<file path="src/rtl/regfile_scoreboard.sv">
// Register file with a per-register pending scoreboard: two combinational read ports,
// one clocked writeback port, an issue port, and optional same-cycle write forwarding.
module regfile_scoreboard #(
  parameter int unsigned DATA_WIDTH = 32,
  parameter int unsigned ADDR_WIDTH = 5,
  parameter bit          ZERO_REG   = 1'b1,
  parameter bit          BYPASS     = 1'b1,
  localparam int unsigned NUM_REGS  = 2 ** ADDR_WIDTH
) (
  input  logic                  clk,
  input  logic                  reset,
  input  logic [ADDR_WIDTH-1:0] Read_register1,
  input  logic [ADDR_WIDTH-1:0] Read_register2,
  output logic [DATA_WIDTH-1:0] Read_data1,
  output logic [DATA_WIDTH-1:0] Read_data2,
  output logic                  Read_ready1,
  output logic                  Read_ready2,
  input  logic                  Write_enable,
  input  logic [ADDR_WIDTH-1:0] Write_register,
  input  logic [DATA_WIDTH-1:0] Write_data,
  input  logic                  Issue_enable,
  input  logic [ADDR_WIDTH-1:0] Issue_register,
  output logic [NUM_REGS-1:0]   Pending
);

  logic [DATA_WIDTH-1:0] regs_q [NUM_REGS];
  logic [NUM_REGS-1:0]   pending_q, pending_d;
  logic                  wr_en, iss_en;
  logic                  fwd1, fwd2;

  // Index 0 is inert when hardwired: it is never written, never marked pending.
  assign wr_en  = Write_enable && !(ZERO_REG && (Write_register == '0));
  assign iss_en = Issue_enable && !(ZERO_REG && (Issue_register == '0));

  // Issue is applied after writeback so a same-index issue leaves the register pending.
  always_comb begin
    pending_d = pending_q;
    if (wr_en) begin
      pending_d[Write_register] = 1'b0;
    end
    if (iss_en) begin
      pending_d[Issue_register] = 1'b1;
    end
  end

  always_ff @(posedge clk or negedge reset) begin
    if (!reset) begin
      for (int i = 0; i < NUM_REGS; i++) begin
        regs_q[i] <= '0;
      end
      pending_q <= '0;
    end else begin
      if (wr_en) begin
        regs_q[Write_register] <= Write_data;
      end
      pending_q <= pending_d;
    end
  end

  // Forwarding is suppressed while reset is held so reads report the cleared state.
  assign fwd1 = BYPASS && reset && wr_en && (Write_register == Read_register1);
  assign fwd2 = BYPASS && reset && wr_en && (Write_register == Read_register2);

  assign Read_data1  = fwd1 ? Write_data : regs_q[Read_register1];
  assign Read_data2  = fwd2 ? Write_data : regs_q[Read_register2];
  assign Read_ready1 = fwd1 | ~pending_q[Read_register1];
  assign Read_ready2 = fwd2 | ~pending_q[Read_register2];

  assign Pending = pending_q;

endmodule
</file>
<file path="config.mk">
export PLATFORM = ihp-sg13g2
export DESIGN_NAME = regfile_scoreboard
export DESIGN_NICKNAME = d
export VERILOG_FILES = /design/src/rtl/regfile_scoreboard.sv
export SDC_FILE = /design/constraint.sdc
export NUM_CORES = 2
export LEC_CHECK = 0
export BUFFER_PORTS_ARGS = -buffer_cell sg13g2_buf_2
export CAP_MARGIN = 20
export CORE_MARGIN = 25
export CORE_UTILIZATION = 40
export DETAILED_ROUTE_END_ITERATION = 12
export PLACE_DENSITY = 0.54
export SYNTH_ARGS = -nofsm -noshare
export SYNTH_HDL_FRONTEND = slang
export SYNTH_SLANG_ARGS = --single-unit
</file>
<file path="constraint.sdc">
create_clock -name clk -period 3.24 [get_ports clk]
set_clock_uncertainty 0.1 [all_clocks]
set_input_delay 0.486 -clock clk [delete_from_list [all_inputs] [get_ports clk]]
set_output_delay 0.486 -clock clk [all_outputs]
set_load 0.03 [all_outputs]
</file>
==> summary.txt <==
Status
  • Run status: complete, but fails checks
  • Failing checks: max-fanout violations

Clock network
  • Number of H-tree levels: 5
  • Hold Buf Count CTS: 0
  • Number of buffers created by CTS: 177
  • CTS tree: done
  • CTS sink cnt: 1023
  • Clock buffer depth: 4
  • Clk slew on worst S/H paths: 20 ps
  • Setup Fix Bufs, Post-CTS: 0
  • Root buffer cell: buf_16
  • Skew-Pair Late Insertion Delay: 420 ps
  • # resized after CTS: 0

Power
  • Switching pwr: 7.883 mW
  • Pleak: 10270 nW
  • Switching share of total power: 20.14%
  • Combinational fraction of design power: 13.7%
  • P_int: 31.24 mW
  • Seq pwr share: 55.3%
  • Cell Pwr Density: 337.0 nW/um^2
  • Clock network power share: 31.0%
  • Worst IR drop on VDD: 6319 uV

Route
  • Metal3 wire len: 147.0 mm
  • Initial DRC Count: 3313
  • Vias: 42628
  • DR WL Metal4: 13.60 mm
  • Routed Antenna Nets: 0
  • Post-route DRC: 0
  • Routed WL per cell: 57.44 um
  • Total wire length: 307.1 mm
  • Wl on Metal2: 145.9 mm
  • Vias per Instance: 7.972
  • Initial DRT Pass Iterations: 5

STA
  • Fmax: 331.2 MHz
  • Pins over their fanout limit: 1
  • Fin. max-slew vios: 0
  • Slew margin rel.: 62.30%
  • Setup TNS: 0 ps
  • Final count of negative-setup-slack endpoints: 0
  • Period utilization: 93.18%
  • RSZ-0062 raised after global routing: no
  • Worst slew pin tran: 945.4 ps
  • Hold Fails Final Rpt: 0
  • Min Tclk post-route: 3019 ps
  • Final setup margin: 221.0 ps

Yosys
  • Cell taking the most area after synthesis: dfrbpq_1
  • Ys Warns: 1
  • Synthesized Nets: 4674
  • Syn_area_per_cell: 23.35 um^2
  • Yosys reg bits: 1023
  • Cell Area, Synth: 107800 um^2
  • Ranking of synthesized cells by area: dfrbpq_1 (46%), mux2_1 (21%), mux4_1 (11%)
  • Sequential area share after synthesis: 46.48%
  • Netlist cell types: 36
  • Area share of the largest cell type after synthesis: 46.48%
  • Post-synthesis cell count: 4618

Global route
  • Initial antenna violation count: 4
  • Largest net degree at the start of global routing: 17
  • Remaining Overflow, GRT: 0
  • Total GRT Usage: 11.82%
  • First-pass GRT wire length: 420.4 mm
  • Vias in the first global route: 43760

Cells and area
  • Nets@finish: 5404
  • Final core utilization: 43.58%
  • Leading cell type in the layout, fill and taps excluded: mux2_1
  • Synthesis-to-layout area growth: 7.712%
  • Commonest cells after routing, fill and taps aside: mux2_1 (1230), dfrbpq_1 (1023), buf_1 (685)
  • Fraction of layout cells with a size suffix above 1: 11.99%
  • Ant. Diodes: 0

Critical path
  • Buffers and inverters on the worst path: 5
  • CP max stage delay: 300 ps
  • Critical path, cell by cell: buf_2 > buf_2 > buf_1 > buf_2 > mux4_1 > and2_1 > a21oi_1 > a221oi_1 > nor2_1 > a21oi_1 > buf_2
  • Delay-heaviest family, CP: buffers and inverters
  • Worst setup EP type: output pin
  • Worst Path Max Fanout: 8
  • Data required time of the worst path: 2650 ps
  • Crit-path slowest cell: buf_1
  • Crit path DAT: 2430 ps
  • Crit path kind: in -> out
  • Crit path top cell by count: buf_2
  • Startpoint Class: input port

Floorplanning
  • Initial Util: 40.46%
  • Row count: 136
  • I/O pins: 154
  • Core Area: 266500 um^2
  • Chip Height: 569.2 um
  • Tapcell count: 0
  • Die area: 324000 um^2
  • Die width: 569.2 um

Worst hold path
  • Hold WC Path Type: in -> reg

Placement
  • Gpl congestion: 0.4967
  • Port Buffers: 152
  • Final HPWL DP: 232.9 mm
  • Dpl ws: 227.0 ps

Flow run
  • Max-Cap Viols: 0
==> synth_stat cells <==
cell type and n:
inv_4 2, a21o_1 14, nor2_1 192, buf_8 201
nor3_1 84, buf_1 156, a22oi_1 110, nand3_1 50
xor2_1 6, inv_1 17, mux2_1 1230, a221oi_1 108
nor2b_1 46, a21oi_1 87, buf_4 131, nand2b_1 200
buf_2 55, dfrbpq_1 1023, buf_16 26, mux4_1 311
xnor2_1 4, nand2_2 2, nand3b_1 2, and2_1 25
or4_1 3, and4_1 2, inv_2 4, o21ai_1 372
tielo 1, nor4_2 11, nor2b_2 4, nor2_2 6
or2_1 21, nand2_1 74, nor4_1 20, nand4_1 18
==> sequential cells by signal, indices dropped and copies added, names as in the netlist <==
name	flops
regs_q	992
Pending	31
==> area by class of cell <==
type	count	area, um^2
timing repair buffer	1120	9734
multi-input combinational	3002	48100
clock buffer	177	8029
sequential	1023	50120
tie	1	7.258
clock inverter	1	5.443
fill	15041	150400
inverter	23	143.3
==> kinds of logic after synthesis <==
logic type      after synthesis  synth area share [%]
compound gates              691                 6.588
xor+xnor                     10                0.1346
buf+inv                     592                 8.900
flops                      1023                 46.48
mux                        1541                 31.69
other cells                   1              0.006731
simple gates                760                 6.200
==> stage by stage <==
step           cell area [um^2]  power [mW]  cells  hold WS (ps)
2_1_floorplan            107800       25.27   4618         189.0
6_report                 116100       39.14   5347         189.6
3_3_place_gp             108100       26.99   5169         205.1
3_5_place_dp             108100       27.02   5169         205.1
5_1_grt                  116100       40.11   5347         44.32
4_1_cts                  116100       38.99   5347         44.46
==> path summary, 6_finish.rpt <==
path                            cells after the start  slack, ps                    start                 endpoint
worst max-delay path                               11        220        Read_register1[1]            Read_data1[4]
worst min-delay path                                2        190           Write_data[23]  regs_q[727]$_DFFE_PN0P_
worst max register to register                      2       2630     Pending[7]$_DFF_PN0_     Pending[7]$_DFF_PN0_
worst min register to register                      2        220  regs_q[854]$_DFFE_PN0P_  regs_q[854]$_DFFE_PN0P_
max in group asynchronous                           8        980                    reset  regs_q[201]$_DFFE_PN0P_
min in group asynchronous                           2        410                    reset     Pending[4]$_DFF_PN0_
==> power by group through the flow <==
stage | combinational, mW | clock [mW] | sequential [mW]
floorplan | 3.98 | 0 | 21.3
global placement | 5.29 | 0 | 21.7
detailed placement | 5.30 | 0 | 21.7
CTS | 5.33 | 12.1 | 21.6
global route | 5.73 | 12.5 | 21.8
finish | 5.35 | 12.1 | 21.7
==> layer usage <==
metal | track usage, % | share of wire (%)
Metal5 | 0.05364 | 0.18
Metal3 | 20.49 | 48
Metal4 | 0.6580 | 4.4
Metal2 | 26.61 | 48
No activity file was read; power rests on OpenSTA's default activity.
